$ cat src/rtl/osc_voice_alloc.sv
// Voice allocator and scheduler for the oscillator bank.
// Accepts note-on/note-off events over a valid/ready handshake. Each note goes to one of
// VOICES oscillators. When every voice is busy, the oldest voice is stolen.
// An event takes three cycles: IDLE (handshake), LOOKUP (search), then APPLY (commit).
//
// Ports:
//   clk_i, nrst_i    clock; asynchronous active-low reset
//   evValid_i        event valid
//   evOn_i           event type: 1 = note-on, 0 = note-off
//   evNote_i         note code of the event
//   evReady_o        allocator can accept an event
//   voiceActive_o    per-voice active mask
//   voiceNote_o      note code of voice k at [k*NOTE_BW +: NOTE_BW]
//   voiceLoad_o      one-cycle strobe: voice k reloads phase and note
//   steal_o          one-cycle pulse when an active voice was stolen
//   sustain_i        sustain pedal (only with OSC_VOICE_ALLOC_SUSTAIN_EN)
//
// Optional feature macro: OSC_VOICE_ALLOC_SUSTAIN_EN. When it is defined, a note-off that
// arrives while the sustain pedal is down marks the voice as held. The falling edge of the
// pedal then releases all held voices together.

`ifndef OSC_VOICES
`define OSC_VOICES 7
`endif

module osc_voice_alloc #(
  parameter int unsigned VOICES  = `OSC_VOICES,
  parameter int unsigned NOTE_BW = 7,
  parameter int unsigned AGE_BW  = (VOICES > 1) ? $clog2(VOICES) : 1
) (
  input  logic                      clk_i,
  input  logic                      nrst_i,
  input  logic                      evValid_i,
  input  logic                      evOn_i,
  input  logic [NOTE_BW-1:0]        evNote_i,
`ifdef OSC_VOICE_ALLOC_SUSTAIN_EN
  input  logic                      sustain_i,
`endif
  output logic                      evReady_o,
  output logic [VOICES-1:0]         voiceActive_o,
  output logic [VOICES*NOTE_BW-1:0] voiceNote_o,
  output logic [VOICES-1:0]         voiceLoad_o,
  output logic                      steal_o
);

  localparam int unsigned IdxBw = AGE_BW;
  localparam logic [AGE_BW-1:0] AgeMax = AGE_BW'(VOICES - 1);

  typedef enum logic [1:0] {StIdle, StLookup, StApply} stateT;

  stateT                stateQ, stateD;
  logic                 evOnQ, evOnD;
  logic [NOTE_BW-1:0]   evNoteQ, evNoteD;
  logic                 matchFoundQ, matchFoundD, freeFoundQ, freeFoundD;
  logic [IdxBw-1:0]     matchIdxQ, matchIdxD, freeIdxQ, freeIdxD, oldestIdxQ, oldestIdxD;
  logic [VOICES-1:0]    activeQ, activeD;
  logic [NOTE_BW-1:0]   noteQ [VOICES];
  logic [NOTE_BW-1:0]   noteD [VOICES];
  logic [AGE_BW-1:0]    ageQ [VOICES];
  logic [AGE_BW-1:0]    ageD [VOICES];
  logic [VOICES-1:0]    loadQ, loadD;
  logic                 stealQ, stealD;

  // Search results computed combinationally from current state, captured in LOOKUP.
  logic                 matchFound, freeFound;
  logic [IdxBw-1:0]     matchIdx, freeIdx, oldestIdx, tgtIdx;
  logic [AGE_BW-1:0]    oldestAge;

`ifdef OSC_VOICE_ALLOC_SUSTAIN_EN
  logic [VOICES-1:0]    heldQ, heldD;
  logic                 sustainQ, pendingQ, pendingD;
  logic                 sustainFall;
  assign sustainFall = sustainQ & ~sustain_i;
`endif

  always_comb begin
    matchFound = 1'b0;
    matchIdx   = '0;
    freeFound  = 1'b0;
    freeIdx    = '0;
    oldestIdx  = '0;
    oldestAge  = '0;
    for (int k = 0; k < VOICES; k++) begin
      if (activeQ[k] && (noteQ[k] == evNoteQ) && !matchFound) begin
        matchFound = 1'b1;
        matchIdx   = IdxBw'(k);
      end
      if (!activeQ[k] && !freeFound) begin
        freeFound = 1'b1;
        freeIdx   = IdxBw'(k);
      end
      // Strictly greater keeps the lowest index on ties.
      if (ageQ[k] > oldestAge) begin
        oldestAge = ageQ[k];
        oldestIdx = IdxBw'(k);
      end
    end
  end

  always_comb begin
    stateD      = stateQ;
    evOnD       = evOnQ;
    evNoteD     = evNoteQ;
    matchFoundD = matchFoundQ;
    matchIdxD   = matchIdxQ;
    freeFoundD  = freeFoundQ;
    freeIdxD    = freeIdxQ;
    oldestIdxD  = oldestIdxQ;
    activeD     = activeQ;
    noteD       = noteQ;
    ageD        = ageQ;
    loadD       = '0;
    stealD      = 1'b0;
    evReady_o   = 1'b0;
    tgtIdx      = '0;
`ifdef OSC_VOICE_ALLOC_SUSTAIN_EN
    heldD       = heldQ;
    pendingD    = pendingQ | sustainFall;
`endif
    case (stateQ)
      StIdle: begin
`ifdef OSC_VOICE_ALLOC_SUSTAIN_EN
        if (pendingQ) begin
          // Pedal released: drop every held voice before taking a new event.
          pendingD = sustainFall;
          for (int k = 0; k < VOICES; k++) begin
            if (heldQ[k]) begin
              activeD[k] = 1'b0;
              noteD[k]   = '0;
              ageD[k]    = '0;
              heldD[k]   = 1'b0;
            end
          end
        end else
`endif
        begin
          evReady_o = 1'b1;
          if (evValid_i) begin
            evOnD   = evOn_i;
            evNoteD = evNote_i;
            stateD  = StLookup;
          end
        end
      end
      StLookup: begin
        matchFoundD = matchFound;
        matchIdxD   = matchIdx;
        freeFoundD  = freeFound;
        freeIdxD    = freeIdx;
        oldestIdxD  = oldestIdx;
        stateD      = StApply;
      end
      StApply: begin
        stateD = StIdle;
        if (evOnQ) begin
          tgtIdx = matchFoundQ ? matchIdxQ : (freeFoundQ ? freeIdxQ : oldestIdxQ);
          for (int k = 0; k < VOICES; k++) begin
            if (activeQ[k] && (IdxBw'(k) != tgtIdx) && (ageQ[k] != AgeMax)) begin
              ageD[k] = ageQ[k] + 1'b1;
            end
          end
          activeD[tgtIdx] = 1'b1;
          noteD[tgtIdx]   = evNoteQ;
          ageD[tgtIdx]    = '0;
          loadD[tgtIdx]   = 1'b1;
          stealD          = !matchFoundQ && !freeFoundQ;
`ifdef OSC_VOICE_ALLOC_SUSTAIN_EN
          heldD[tgtIdx]   = 1'b0;
`endif
        end else if (matchFoundQ) begin
`ifdef OSC_VOICE_ALLOC_SUSTAIN_EN
          if (sustain_i) begin
            heldD[matchIdxQ] = 1'b1;
          end else begin
            activeD[matchIdxQ] = 1'b0;
            noteD[matchIdxQ]   = '0;
            ageD[matchIdxQ]    = '0;
            heldD[matchIdxQ]   = 1'b0;
          end
`else
          activeD[matchIdxQ] = 1'b0;
          noteD[matchIdxQ]   = '0;
          ageD[matchIdxQ]    = '0;
`endif
        end
      end
      default: stateD = StIdle;
    endcase
  end

  always_ff @(posedge clk_i or negedge nrst_i) begin
    if (!nrst_i) begin
      stateQ      <= StIdle;
      evOnQ       <= 1'b0;
      evNoteQ     <= '0;
      matchFoundQ <= 1'b0;
      matchIdxQ   <= '0;
      freeFoundQ  <= 1'b0;
      freeIdxQ    <= '0;
      oldestIdxQ  <= '0;
      activeQ     <= '0;
      loadQ       <= '0;
      stealQ      <= 1'b0;
      for (int k = 0; k < VOICES; k++) begin
        noteQ[k] <= '0;
        ageQ[k]  <= '0;
      end
    end else begin
      stateQ      <= stateD;
      evOnQ       <= evOnD;
      evNoteQ     <= evNoteD;
      matchFoundQ <= matchFoundD;
      matchIdxQ   <= matchIdxD;
      freeFoundQ  <= freeFoundD;
      freeIdxQ    <= freeIdxD;
      oldestIdxQ  <= oldestIdxD;
      activeQ     <= activeD;
      loadQ       <= loadD;
      stealQ      <= stealD;
      noteQ       <= noteD;
      ageQ        <= ageD;
    end
  end

`ifdef OSC_VOICE_ALLOC_SUSTAIN_EN
  always_ff @(posedge clk_i or negedge nrst_i) begin
    if (!nrst_i) begin
      heldQ    <= '0;
      sustainQ <= 1'b0;
      pendingQ <= 1'b0;
    end else begin
      heldQ    <= heldD;
      sustainQ <= sustain_i;
      pendingQ <= pendingD;
    end
  end
`endif

  always_comb begin
    voiceNote_o = '0;
    for (int k = 0; k < VOICES; k++) begin
      voiceNote_o[k*NOTE_BW +: NOTE_BW] = noteQ[k];
    end
  end

  assign voiceActive_o = activeQ;
  assign voiceLoad_o   = loadQ;
  assign steal_o       = stealQ;

endmodule

$ cat config.mk
export PLATFORM = ihp-sg13g2
export DESIGN_NAME = osc_voice_alloc
export DESIGN_NICKNAME = d
export VERILOG_FILES = /design/src/rtl/osc_voice_alloc.sv
export SDC_FILE = /design/constraint.sdc
export NUM_CORES = 1
export LEC_CHECK = 0
export ABC_AREA = 1
export BUFFER_PORTS_ARGS = -buffer_cell sg13g2_buf_2
export CAP_MARGIN = 25
export CORE_ASPECT_RATIO = 0.5
export CORE_MARGIN = 20
export CORE_UTILIZATION = 40
export CTS_BUF_LIST = sg13g2_buf_4 sg13g2_buf_8 sg13g2_buf_16
export CTS_CLUSTER_DIAMETER = 40
export DETAILED_ROUTE_END_ITERATION = 12
export PLACE_DENSITY = 0.64
export SETUP_SLACK_MARGIN = 0.15
export SYNTH_ARGS = -nofsm -noshare
export SYNTH_HDL_FRONTEND = slang
export SYNTH_SLANG_ARGS = --single-unit
$ cat constraint.sdc
create_clock -name clk_i -period 1.6 [get_ports clk_i]
set_input_delay 0.16 -clock clk_i [delete_from_list [all_inputs] [get_ports clk_i]]
set_output_delay 0.16 -clock clk_i [all_outputs]
set_load 0.02 [all_outputs]
Word level (Yosys, flattened, before mapping)
Cells that the tools add are included.

Word-level logic and storage cells: 230. Memories kept: 0. Bits in writable memories: 0. Bits of input ports: 11. Memory bits (read-only): 0. Bits in latches: 0. Register bits: 106.

Div/mod/pow operators: 0. Equal/unequal tests: 23. Add/sub/neg operators: 7. Bitwise operators: 11. Multiplexer cells: 87. Reduce and logical (&&, ||, !) cells: 62. Shift operators: 0. $lt $le $gt $ge: 15. Multipliers: 0.

Operator list (number): 3-bit 2-to-1 mux (46); 49-bit 2-to-1 mux (2); 49-bit AND (1); 49-bit bitwise mux (1); 7-bit == test (7); 49-bit inverter (1); 21-bit AND (2); 7-bit demux with 3-bit select (2); 21-bit 2-to-1 mux (2); 7-bit 2-to-1 mux (6); 21-bit inverter (2); 1-bit logical AND (38); 1-bit 2-to-1 mux (22); 3-bit by 1-bit adder with 3-bit output, second input constant (7); 3-bit inequality test, second input constant (7); 1-bit logical NOT (19); 3-bit demux with 3-bit select (2); 3-bit greater-than comparator (6); 3-bit inequality test, first input constant (3); 4-bit greater-or-equal comparator, second input constant (2); 3-bit by 4-bit < comparator with 1-bit output, second input constant (2); 4-bit by 1-bit < comparator with 1-bit output, second input constant (2); 3-bit inverter with 4-bit output (2); 7-bit AND (1); other kinds (16) (20).

Logic depth before layout (Yosys ltp)
Gate-level depths: netlist of the first run.

Word-level depth: 21. Mapped depth: 26.

Worst setup path after synthesis of the first run
No wires, ideal clock.

Kind: reg2reg. Start point: register ageQ[20] (netlist bit). End point: register oldestIdxQ[1]. Clock period less this slack: 1.645 ns. Stages on the path, launching flop included: 22. Arrival time: 1.525 ns. Path slack: -0.045 ns. Setup time: 0.120 ns. Cell sequence: dfrbpq_1 -> inv_4 -> nand2_1 -> nand2_1 -> nand2_2 -> nand2_2 -> nand2_1 -> nand2_2 -> nor2b_1 -> nand2_2 -> nand2_2 -> nand2_2 -> nand3_1 -> nand2_2 -> nand2_2 -> nand4_1 -> nand2_2 -> mux2_1 -> nand3_1 -> nand2_2 -> nor3_1 -> nor2b_2.

Word-level cells in the longest chain between the ends: 14. Elaborated cells on any way between the ends: 18.

Ends and longest elaborated chain: start: declaration (line 59) `logic [AGE_BW-1:0] ageQ [VOICES];`; start signal: assignment (line 221) `ageQ <= ageD;`; 3-bit by 1-bit greater-than comparator with 1-bit output (line 93) `if (ageQ[k] > oldestAge) begin`; 3-bit 2-to-1 mux (*) (line 93); 3-bit greater-than comparator (line 93); 3-bit 2-to-1 mux (*) (line 93); 3-bit greater-than comparator (line 93); 3-bit 2-to-1 mux (line 93); 3-bit greater-than comparator (line 93); 3-bit 2-to-1 mux (line 93); 3-bit greater-than comparator (line 93); 3-bit 2-to-1 mux (line 93); 3-bit greater-than comparator (line 93); 3-bit 2-to-1 mux (line 93); 3-bit greater-than comparator (line 93); 3-bit 2-to-1 mux (*) (line 93); end signal: assignment (line 216) `oldestIdxQ <= oldestIdxD;`; end: declaration (line 55) `logic [IdxBw-1:0] matchIdxQ, matchIdxD, freeIdxQ, freeIdxD, oldestIdxQ, oldestIdxD;`.

Mark *: on every way between the ends. The rest lies on a longest branch, timed or not. A chain may end at the register's enable or synchronous reset.

Worst setup path in the final report of the first run
Start point: register ageQ[17] (netlist bit). End point: register oldestIdxQ[1].

Word-level cells in the longest chain between the ends: 12. Elaborated cells on any way between the ends: 16.

Ends and longest elaborated chain (line): 3-bit greater-than comparator (93); 3-bit 2-to-1 mux (*) (93); 3-bit greater-than comparator (93); 3-bit 2-to-1 mux (93); 3-bit greater-than comparator (93); 3-bit 2-to-1 mux (93); 3-bit greater-than comparator (93); 3-bit 2-to-1 mux (93); 3-bit greater-than comparator (93); 3-bit 2-to-1 mux (93); 3-bit greater-than comparator (93); 3-bit 2-to-1 mux (*) (93).

Marked as above.

==> results.py, run 1 <==
metrics = {
    "outcome": {
        "run_status": "finished, violations left",
        "failed_checks": "max-fanout violations, negative setup slack",
    },
    "placed_design": {
        "buffers_added_on_ports": 75,
        "hpwlAfterDp_um": 18700,
        "place.gp.congestion": 0.489,
        "dp_worst_setup_slack_ns": -0.179,
    },
    "grt": {
        "first_global_vias": 5463,
        "first_pass_grt_wire_length_um": 36800,
        "grt_util_all_layers": 0.0758,
        "grtUsagemetal2": 0.194,
        "use_metal3": 0.118,
        "grt_max_degree": 17,
        "initial_antenna_violation_count": 0,
        "grt_most_used_layer": "Metal2",
        "metal4_usage": 0,
        "grt-ovfl-total": 0,
    },
    "timing": {
        "timing.slew.headroom": 0.908,
        "report.final.slew_viol_count": 0,
        "final-hold-violation-count": 0,
        "pins_over_their_fanout_limit": 1,
        "tns_ns": -0.473,
        "finalHoldWorstSlack_ns": 0.0380,
        "finClkSkew_ns": 0.00484,
        "layout_setup_ws_ns": -0.165,
        "fin_crit_sh": 1.10,
        "worst_pin_slew_ns": 0.231,
        "timing.fmax_ghz": 0.566,
        "clock_period_minus_final_worst_setup_slack_ns": 1.77,
        "setup_repair_after_global_routing_missed_its_margin": "yes",
        "setup_viol": 3,
    },
    "die": {
        "design.portCount": 76,
        "well_taps": 0,
        "fp.coreArea_um2": 25000,
        "overall_die_height_um": 154,
        "dieArea_um2": 41400,
        "die_w_um": 268,
        "start_util": 0.418,
        "site_rows": 29,
    },
    "setup_path": {
        "regToRegEndpoint": "oldestIdxQ[1]$_DFFE_PN0P_",
        "critical_path_class": "register to register",
        "timing.critical_path.buf_inv": 1,
        "critical_path.max_stage_delay_ns": 0.21,
        "length_in_cells_of_the_worst_reg_to_reg_path": 22,
        "regToRegStartpoint": "ageQ[17]$_DFFE_PN0P_",
        "critPathLaunchType": "register",
        "worst_ep_arrival_time_ns": 1.95,
        "reg2reg_setup_slack_ns": -0.17,
        "critical_path.top_delay_family": "simple AND/OR/NAND/NOR gates",
        "critical_path.max_fanout": 3,
        "timing.critical_path.cells": "inv_4 -> nand2_2 -> nand3_1 -> nand3_1 -> nand2_2 -> a21oi_2 -> nand2_2 -> nand2_2 -> nand3_1 -> nand2_2 -> nand2_2 -> o21ai_1 -> nand2_2 -> nand2_2 -> nand2_2 -> nand2b_2 -> nand2b_2 -> nor2b_2 -> nand2_2 -> nor2b_2 -> nor3_2 -> nor2b_2",
        "critical_path.slowest_cell": "sg13g2_dfrbpq_2",
        "cp_common_cell": "sg13g2_nand2_2",
        "cp_data_required_time_ns": 1.78,
        "worstSetupEndpointType": "register",
    },
    "min_path": {
        "hold_path_startpoint": "evNote_i[4]",
        "worstHoldEndpoint": "evNoteQ[4]$_DFFE_PN0P_",
        "hp-class": "input pin to register",
        "timing.hold.worst_path_depth": 3,
    },
    "layout": {
        "final_cell_mix": "sg13g2_nand2_1 (124), sg13g2_dfrbpq_1 (100), sg13g2_inv_1 (99), sg13g2_o21ai_1 (88)",
        "area_delta_synth_final_pct": 21.3,
        "layout.cells.most_common": "sg13g2_nand2_1",
        "post-route-util": 0.507,
        "antenna_cells_inserted": 0,
        "drive_above_1_share": 0.193,
        "finish.net_count": 909,
    },
    "routing": {
        "wire_length_per_cell_um": 25.8,
        "drt-initial-drc-count": 284,
        "route.detailed.vias_per_inst": 5.98,
        "routed-via-count": 5445,
        "detail_route.first_pass.iterations": 4,
        "drtAntennaViolNets": 0,
        "drc_errors": 0,
        "routed_wirelength_um": 23500,
    },
    "synthesis": {
        "ys_seq_area_frac": 0.497,
        "synth_top_cell_by_area": "sg13g2_dfrbpq_1",
        "mappedNetlistNets": 737,
        "synthDistinctLibCells": 30,
        "ys_seq_elements": 106,
        "post_synth_inst_count": 726,
        "syn-mean-instance-area_um2": 14.4,
        "ys.flop_type": "sg13g2_dfrbpq_1",
        "synthesis.yosys.warnings": 1,
        "syn_area_um2": 10400,
        "synth_top_area_share": 0.497,
        "yosys-top-cells-area": "sg13g2_dfrbpq_1 (50%), sg13g2_nand2_1 (9.2%), sg13g2_o21ai_1 (7.6%)",
    },
    "job": {
        "max_cap_violations": 0,
    },
    "pwr": {
        "powerDensity_nw_per_um2": 941,
        "power.switching_fraction": 0.324,
        "seq_power_share": 0.460,
        "total_power_mw": 11.9,
        "power.leakage_nw": 837,
        "internal-power_mw": 8.05,
        "p_switching_mw": 3.86,
        "vdd.ir_drop.worst_v": 0.0541,
        "comb_power_share": 0.344,
        "clkPwrFrac": 0.195,
    },
    "cts": {
        "cts_num_sinks": 106,
        "cts_max_level": 4,
        "cts.root.buffer_cell": "sg13g2_buf_8",
        "cts_inserted_buffers": 17,
        "cts.clk_slew.worst_paths_ns": 0.03,
        "cts_tree": "done",
        "clock_path_buffers": 2,
        "clk-insertion-delay-late_ns": 0.30,
    },
}
## power by group through the flow
stage          Clock (mW)  Combinational, mW  Sequential [mW]
6_report             2.33               4.10             5.48
5_1_grt              2.45               4.55             5.56
4_1_cts              2.35               4.03             5.48
3_5_place_dp            0               3.95             5.50
3_3_place_gp            0               3.88             5.50
2_1_floorplan           0               2.33             5.63
## worst min-delay path: stages
cell,delay [ns]
sg13g2_buf_2,0.06
sg13g2_nor2_1,0.06
sg13g2_a21oi_1,0.03
## worst max path at each step
| stage | start | to | slack (ns) | cells past startpoint |
|---|---|---|---|---|
| global route | ageQ[15]$_DFFE_PN0P_ | oldestIdxQ[2]$_DFFE_PN0P_ | -0.34 | 22 |
| global placement | ageQ[17]$_DFFE_PN0P_ | oldestIdxQ[2]$_DFFE_PN0P_ | -0.08 | 17 |
| finish | ageQ[17]$_DFFE_PN0P_ | oldestIdxQ[1]$_DFFE_PN0P_ | -0.17 | 22 |
| detailed placement | ageQ[20]$_DFFE_PN0P_ | oldestIdxQ[2]$_DFFE_PN0P_ | -0.18 | 24 |
| floorplan | ageQ[20]$_DFFE_PN0P_ | oldestIdxQ[1]$_DFFE_PN0P_ | 0.01 | 19 |
| CTS | ageQ[20]$_DFFE_PN0P_ | oldestIdxQ[2]$_DFFE_PN0P_ | -0.17 | 24 |
## stage by stage
step                instances  instance area (um2)
global route              911                12700
detailed placement        863                11600
global placement          863                11600
floorplan                 726                10500
finish                    911                12700
CTS                       901                12500
## cells in the mapped netlist (12+ instances only)
library cell	instances
sg13g2_xor2_1	15
sg13g2_xnor2_1	12
sg13g2_a21oi_1	36
sg13g2_nor2_1	69
sg13g2_nor3_1	20
sg13g2_buf_1	22
sg13g2_nand3_1	33
sg13g2_dfrbpq_1	106
sg13g2_inv_1	92
sg13g2_o21ai_1	88
sg13g2_nand2_1	133
sg13g2_nand2_2	22
## sequential cells by signal (all words and copies together), names as in the netlist
| register | count |
|---|---|
| voiceNote_o | 49 |
| stateQ | 2 |
| voiceActive_o | 7 |
| evNoteQ | 7 |
| matchFoundQ | 1 |
| evOnQ | 1 |
| oldestIdxQ | 3 |
| matchIdxQ | 3 |
| freeFoundQ | 1 |
| steal_o | 1 |
| freeIdxQ | 3 |
| voiceLoad_o | 7 |
| ageQ | 21 |
## cells by family after synthesis
group / after synthesis / synth area share
AOI/OAI and AO/OA: 147 / 0.136
xor gates and xnor gates: 27 / 0.0375
buffers and inverters: 121 / 0.0690
DFF: 106 / 0.497
muxes: 2 / 0.00348
and+or+nand+nor: 323 / 0.257
## area by class of cell
cell class | count | area (um2)
fill | 1469 | 12300
multi-input combinational | 499 | 4600
clock inverter | 15 | 81.6
clock buffer | 17 | 749
inverter | 98 | 570
timing repair buffer | 176 | 1460
sequential | 106 | 5200
## routing by layer
layer	share of wire	vias to the layer above	wire length, um
Metal4	0.027	8	631
Metal3	0.43	132	10100
Metal5	0.0014	-	33
Metal2	0.54	2489	12700
Metal1	-	2816	-
## what timing repair did
| action | in CTS | in global routing |
|---|---|---|
| setup buffers | 6 | 10 |
| pin swaps | 9 | 10 |
| endpoints found under the setup margin | 11 | 71 |
| gates resized for setup | 6 | 24 |
| hold buffers | 0 | 0 |
Note: power is estimated with default switching activity, not from simulation.
==> inputs of run 2 (changes only) <==
- MAX_ROUTING_LAYER: not set -> Metal4
==> results.py, run 2 (synthesis results as in run 1) <==
metrics = {
    "pwr": {
        "power.switching_fraction": 0.324,
        "seq_power_share": 0.460,
        "vdd.ir_drop.worst_v": 0.0541,
        "powerDensity_nw_per_um2": 939,
        "power.leakage_nw": 835,
        "clkPwrFrac": 0.195,
        "p_switching_mw": 3.85,
        "comb_power_share": 0.345,
        "internal-power_mw": 8.05,
    },
    "die": {
        "die_w_um": 268,
        "well_taps": 0,
        "overall_die_height_um": 154,
        "design.portCount": 76,
        "dieArea_um2": 41400,
        "start_util": 0.418,
        "fp.coreArea_um2": 25000,
        "site_rows": 29,
    },
    "routing": {
        "route.detailed.vias_per_inst": 5.93,
        "drtAntennaViolNets": 0,
        "routed_wirelength_um": 23600,
        "drc_errors": 0,
        "wl_metal2_um": 12700,
        "route.top_layer_used": "Metal4",
        "wire_length_per_cell_um": 25.9,
        "routed-via-count": 5412,
        "drt-initial-drc-count": 337,
        "routed-wl-metal4_um": 747,
        "metal3RoutedLength_um": 10100,
        "detail_route.first_pass.iterations": 5,
    },
    "layout": {
        "layout.cells.most_common": "sg13g2_nand2_1",
        "post-route-util": 0.507,
        "antenna_cells_inserted": 0,
        "number_of_flip_flops_under_the_largest_register_name": 49,
        "layout.filler_cells": 1470,
        "drive_above_1_share": 0.194,
        "final_cell_mix": "sg13g2_nand2_1 (124), sg13g2_dfrbpq_1 (100), sg13g2_inv_1 (99), sg13g2_o21ai_1 (88)",
        "finish.net_count": 910,
        "area_delta_synth_final_pct": 21.4,
    },
    "setup_path": {
        "worstSetupStartpoint": "ageQ[17]$_DFFE_PN0P_",
        "critical_path.max_stage_delay_ns": 0.21,
        "critical_path.max_fanout": 3,
        "critical_path_class": "register to register",
        "critical_path.top_delay_family": "simple AND/OR/NAND/NOR gates",
        "cp_common_cell": "sg13g2_nand2_2",
        "critical_path.slowest_cell": "sg13g2_dfrbpq_2",
        "critPathLaunchType": "register",
        "cp_data_required_time_ns": 1.78,
        "timing.critical_path.cells": "inv_4 -> nand2_2 -> nand3_1 -> nand3_1 -> nand2_2 -> a21oi_2 -> nand2_2 -> nand2_2 -> nand3_1 -> nand2_2 -> nand2_2 -> o21ai_1 -> nand2_2 -> nand2_2 -> nand2_2 -> nand2b_2 -> nand2b_2 -> nor2b_2 -> nand2_2 -> nor2b_2 -> nor3_2 -> nor2b_2",
        "timing.critical_path.buf_inv": 1,
        "regToRegStartpoint": "ageQ[17]$_DFFE_PN0P_",
        "worst_ep_arrival_time_ns": 1.94,
        "worstSetupEndpointType": "register",
    },
    "placed_design": {
        "hpwlAfterDp_um": 18700,
        "dp_worst_setup_slack_ns": -0.179,
        "place.gp.congestion": 0.602,
        "buffers_added_on_ports": 75,
    },
    "cts": {
        "cts_inserted_buffers": 17,
        "cts_num_sinks": 106,
        "cts_tree": "done",
        "clock_path_buffers": 2,
        "cts.clk_slew.worst_paths_ns": 0.03,
        "clk-insertion-delay-late_ns": 0.30,
        "cts_max_level": 4,
        "cts.root.buffer_cell": "sg13g2_buf_8",
    },
    "timing": {
        "report.final.slew_viol_count": 0,
        "finClkSkew_ns": 0.00434,
        "final-hold-violation-count": 0,
        "clock_period_minus_final_worst_setup_slack_ns": 1.76,
        "timing.fmax_ghz": 0.567,
        "fin_crit_sh": 1.10,
        "tns_ns": -0.468,
        "setup_viol": 3,
        "setup_repair_after_global_routing_missed_its_margin": "yes",
        "pins_over_their_fanout_limit": 1,
        "timing.slew.headroom": 0.907,
        "layout_setup_ws_ns": -0.164,
        "worst_pin_slew_ns": 0.233,
    },
    "grt": {
        "grt_util_all_layers": 0.106,
        "first_global_vias": 5490,
        "grt-ovfl-total": 0,
        "grt_max_degree": 17,
        "first_pass_grt_wire_length_um": 36800,
        "initial_antenna_violation_count": 0,
    },
    "outcome": {
        "run_status": "finished, violations left",
        "failed_checks": "max-fanout violations, negative setup slack",
    },
    "job": {
        "max_cap_violations": 0,
    },
    "min_path": {
        "hold_path_startpoint": "evNote_i[5]",
        "hp-class": "input pin to register",
    },
}
[run 2: cell types whose count changed in the layout (fill, tap and decap cells not counted)]
cell          delta
sg13g2_buf_4     +1
[run 2: worst register-to-register path: cells and delay by family, from the launching register on]
kind	cells	stage delay [ns]
compound gates	2	0.17
buf+inv	1	0.03
flops	1	0.21
simple gates	19	1.25
[run 2: final timing paths]
| path | to | cells past startpoint | slack (ns) |
|---|---|---|---|
| max in group asynchronous | voiceLoad_o[0]$_DFF_PN0_ | 3 | 0.97 |
| min | evNoteQ[5]$_DFFE_PN0P_ | 3 | 0.04 |
| min in group asynchronous | voiceNote_o[47]$_DFFE_PN0P_ | 2 | 0.24 |
| min reg2reg | steal_o$_DFF_PN0_ | 1 | 0.30 |
| max | oldestIdxQ[1]$_DFFE_PN0P_ | 22 | -0.16 |
| max reg2reg | oldestIdxQ[1]$_DFFE_PN0P_ | 22 | -0.16 |
[run 2: layout make-up]
type / instances / area (um2) / area share
multi-input cells: 499 / 4600 / 0.363
clock buffers: 17 / 749 / 0.0591
flip-flops and latches: 106 / 5200 / 0.411
clock inverters: 15 / 81.6 / 0.00644
inverters: 98 / 570 / 0.0449
repair buffers: 177 / 1470 / 0.116
[run 2: what timing repair did]
item | CTS | global route
pin swaps | 9 | 11
endpoints found under the hold margin | 0 | 0
hold buffers | 0 | 0
setup buffers | 6 | 11
resized for setup | 6 | 24
endpoints found under the setup margin | 11 | 71
[run 2: per-stage QoR]
| stage | hold slack, ns | cells | total power [mW] | cell area [um2] |
|---|---|---|---|---|
| after floorplan | 0.257 | 726 | 7.95 | 10500 |
| after CTS | 0.0230 | 901 | 11.9 | 12500 |
| after global routing | 0.0272 | 912 | 12.6 | 12700 |
| final | 0.0406 | 912 | 11.9 | 12700 |
| after detailed placement | 0.286 | 863 | 9.45 | 11600 |
| after global placement | 0.282 | 863 | 9.37 | 11600 |
[run 2: power groups by stage]
stage                     logic, mW  registers (mW)  clock network [mW]
final                          4.10            5.48                2.33
after global routing           4.55            5.56                2.45
after CTS                      4.03            5.48                2.35
after detailed placement       3.95            5.50                   0
after global placement         3.88            5.50                   0
after floorplan                2.33            5.63                   0
[run 2: routing by layer]
layer	GRT usage	vias to the layer above
Metal1	-	2817
Metal5	-	-
Metal4	0	0
Metal3	0.118	115
Metal2	0.195	2480
==> inputs of run 3 (changes only) <==
- SKIP_CTS_REPAIR_TIMING: not set -> 1
==> results.py, run 3 (synthesis results as in run 1) <==
metrics = {
    "die": {
        "site_rows": 29,
        "start_util": 0.418,
        "die_w_um": 268,
        "well_taps": 0,
        "fp.coreArea_um2": 25000,
        "overall_die_height_um": 154,
        "design.portCount": 76,
        "dieArea_um2": 41400,
    },
    "outcome": {
        "run_status": "finished, violations left",
        "failed_checks": "max-fanout violations, negative setup slack",
    },
    "pwr": {
        "powerDensity_nw_per_um2": 938,
        "vdd.ir_drop.worst_v": 0.0543,
        "total_power_mw": 11.8,
        "power.leakage_nw": 836,
    },
    "timing": {
        "clock_period_minus_final_worst_setup_slack_ns": 1.79,
        "layout_setup_ws_ns": -0.188,
        "setup_repair_after_global_routing_missed_its_margin": "yes",
        "tns_ns": -0.552,
        "fin_crit_sh": 1.12,
        "pins_over_their_fanout_limit": 1,
        "worst_pin_slew_ns": 0.245,
        "timing.slew.headroom": 0.902,
        "final-hold-violation-count": 0,
        "report.final.slew_viol_count": 0,
        "finClkSkew_ns": 0.00516,
        "setup_viol": 3,
        "timing.fmax_ghz": 0.559,
    },
    "routing": {
        "drc_errors": 0,
        "drt-initial-drc-count": 276,
        "route.detailed.vias_per_inst": 5.92,
        "wire_length_per_cell_um": 26.0,
        "routed-via-count": 5365,
        "detail_route.first_pass.iterations": 4,
        "routed_wirelength_um": 23500,
        "drtAntennaViolNets": 0,
    },
    "cts": {
        "cts_num_sinks": 106,
        "cts.clk_slew.worst_paths_ns": 0.03,
        "clock_path_buffers": 2,
        "cts_tree": "done",
        "clk-insertion-delay-late_ns": 0.30,
        "cts_inserted_buffers": 17,
        "cts_max_level": 4,
        "cts.root.buffer_cell": "sg13g2_buf_8",
    },
    "layout": {
        "final_cell_mix": "sg13g2_nand2_1 (125), sg13g2_inv_1 (101), sg13g2_dfrbpq_1 (101), sg13g2_o21ai_1 (88), sg13g2_buf_2 (87)",
        "number_of_flip_flops_under_the_largest_register_name": 49,
        "finish.net_count": 905,
        "layout.cells.most_common": "sg13g2_nand2_1",
        "area_delta_synth_final_pct": 20.9,
        "antenna_cells_inserted": 0,
        "drive_above_1_share": 0.189,
    },
    "setup_path": {
        "worstSetupEndpointType": "register",
        "critical_path.max_fanout": 3,
        "critical_path_class": "register to register",
        "cp_data_required_time_ns": 1.79,
        "worst_ep_arrival_time_ns": 1.97,
        "critPathLaunchType": "register",
    },
    "grt": {
        "grt_util_all_layers": 0.105,
        "initial_antenna_violation_count": 0,
        "first_global_vias": 5473,
        "grt_max_degree": 17,
        "grt-ovfl-total": 0,
        "first_pass_grt_wire_length_um": 36700,
    },
    "min_path": {
        "hp-class": "input pin to register",
    },
    "placed_design": {
        "place.gp.congestion": 0.602,
        "buffers_added_on_ports": 75,
        "hpwlAfterDp_um": 18700,
    },
    "job": {
        "max_cap_violations": 0,
    },
}
[run 3: cell count changes in the layout (fill, tap and decap cells not counted)]
cell	before	now
sg13g2_buf_1	87	82
sg13g2_dfrbpq_1	100	101
sg13g2_dfrbpq_2	6	5
sg13g2_inv_1	99	101
sg13g2_inv_2	11	9
sg13g2_nand2_1	124	125
sg13g2_nand2_2	31	30
sg13g2_nor2_1	65	66
sg13g2_nor2_2	5	4
sg13g2_nor2b_1	5	6
sg13g2_nor2b_2	5	4
[run 3: final timing paths]
check	start	to	depth (start not counted)	slack (ns)
worst max-delay path	ageQ[17]$_DFFE_PN0P_	oldestIdxQ[1]$_DFFE_PN0P_	17	-0.19
worst min-delay path	evNote_i[4]	evNoteQ[4]$_DFFE_PN0P_	3	0.04
worst max register to register	ageQ[17]$_DFFE_PN0P_	oldestIdxQ[1]$_DFFE_PN0P_	17	-0.19
worst min register to register	voiceNote_o[40]$_DFFE_PN0P_	voiceNote_o[40]$_DFFE_PN0P_	2	0.30
max in group asynchronous	nrst_i	voiceLoad_o[0]$_DFF_PN0_	3	0.97
min in group asynchronous	nrst_i	voiceNote_o[47]$_DFFE_PN0P_	2	0.24
[run 3: metal layers]
layer | up-vias | routed length (um) | track usage | part of all wire
Metal5 | - | 0 | - | 0
Metal4 | 0 | 599 | 0 | 0.025
Metal3 | 94 | 10200 | 0.118 | 0.43
Metal2 | 2463 | 12700 | 0.194 | 0.54
Metal1 | 2808 | - | - | -
[run 3: area by class of cell]
class,count,area (um2)
clock buffer,17,749
fill,1478,12400
clock inverter,15,81.6
multi-input combinational,499,4590
inverter,98,566
sequential,106,5200
timing repair buffer,172,1440
[run 3: power by group]
group | internal (mW) | total [mW] | switching (mW)
clock network | 1.53 | 2.33 | 0.804
registers | 4.85 | 5.48 | 0.623
logic | 1.63 | 4.03 | 2.40
total | 8.01 | 11.8 | 3.83
[run 3: worst max-delay path, stage by stage (launching register included)]
cell             delay [ns]
sg13g2_dfrbpq_2        0.21
sg13g2_inv_4           0.03
sg13g2_nand2_2         0.03
sg13g2_nand3_1         0.12
sg13g2_nand3_1         0.10
sg13g2_nand2_2         0.08
sg13g2_a21oi_2         0.10
sg13g2_nand3_1         0.18
sg13g2_nand3_1         0.08
sg13g2_nand2_2         0.06
sg13g2_nand2_2         0.05
sg13g2_nand4_1         0.11
sg13g2_nand2_2         0.07
sg13g2_mux2_1          0.17
sg13g2_nand3_1         0.05
sg13g2_nand2_2         0.08
sg13g2_nor3_2          0.12
sg13g2_nor2b_2         0.04
[run 3: through the flow]
stage	setup WS (ns)	cell area (um2)	utilization	std cells	hold WS, ns
global route	-0.370	12600	0.505	907	0.0272
floorplan	0.0122	10500	-	726	0.257
finish	-0.188	12600	0.505	907	0.0374
global placement	-0.0790	11600	0.465	863	0.282
CTS	-0.190	12400	0.498	895	0.0230
detailed placement	-0.179	11600	0.465	863	0.286
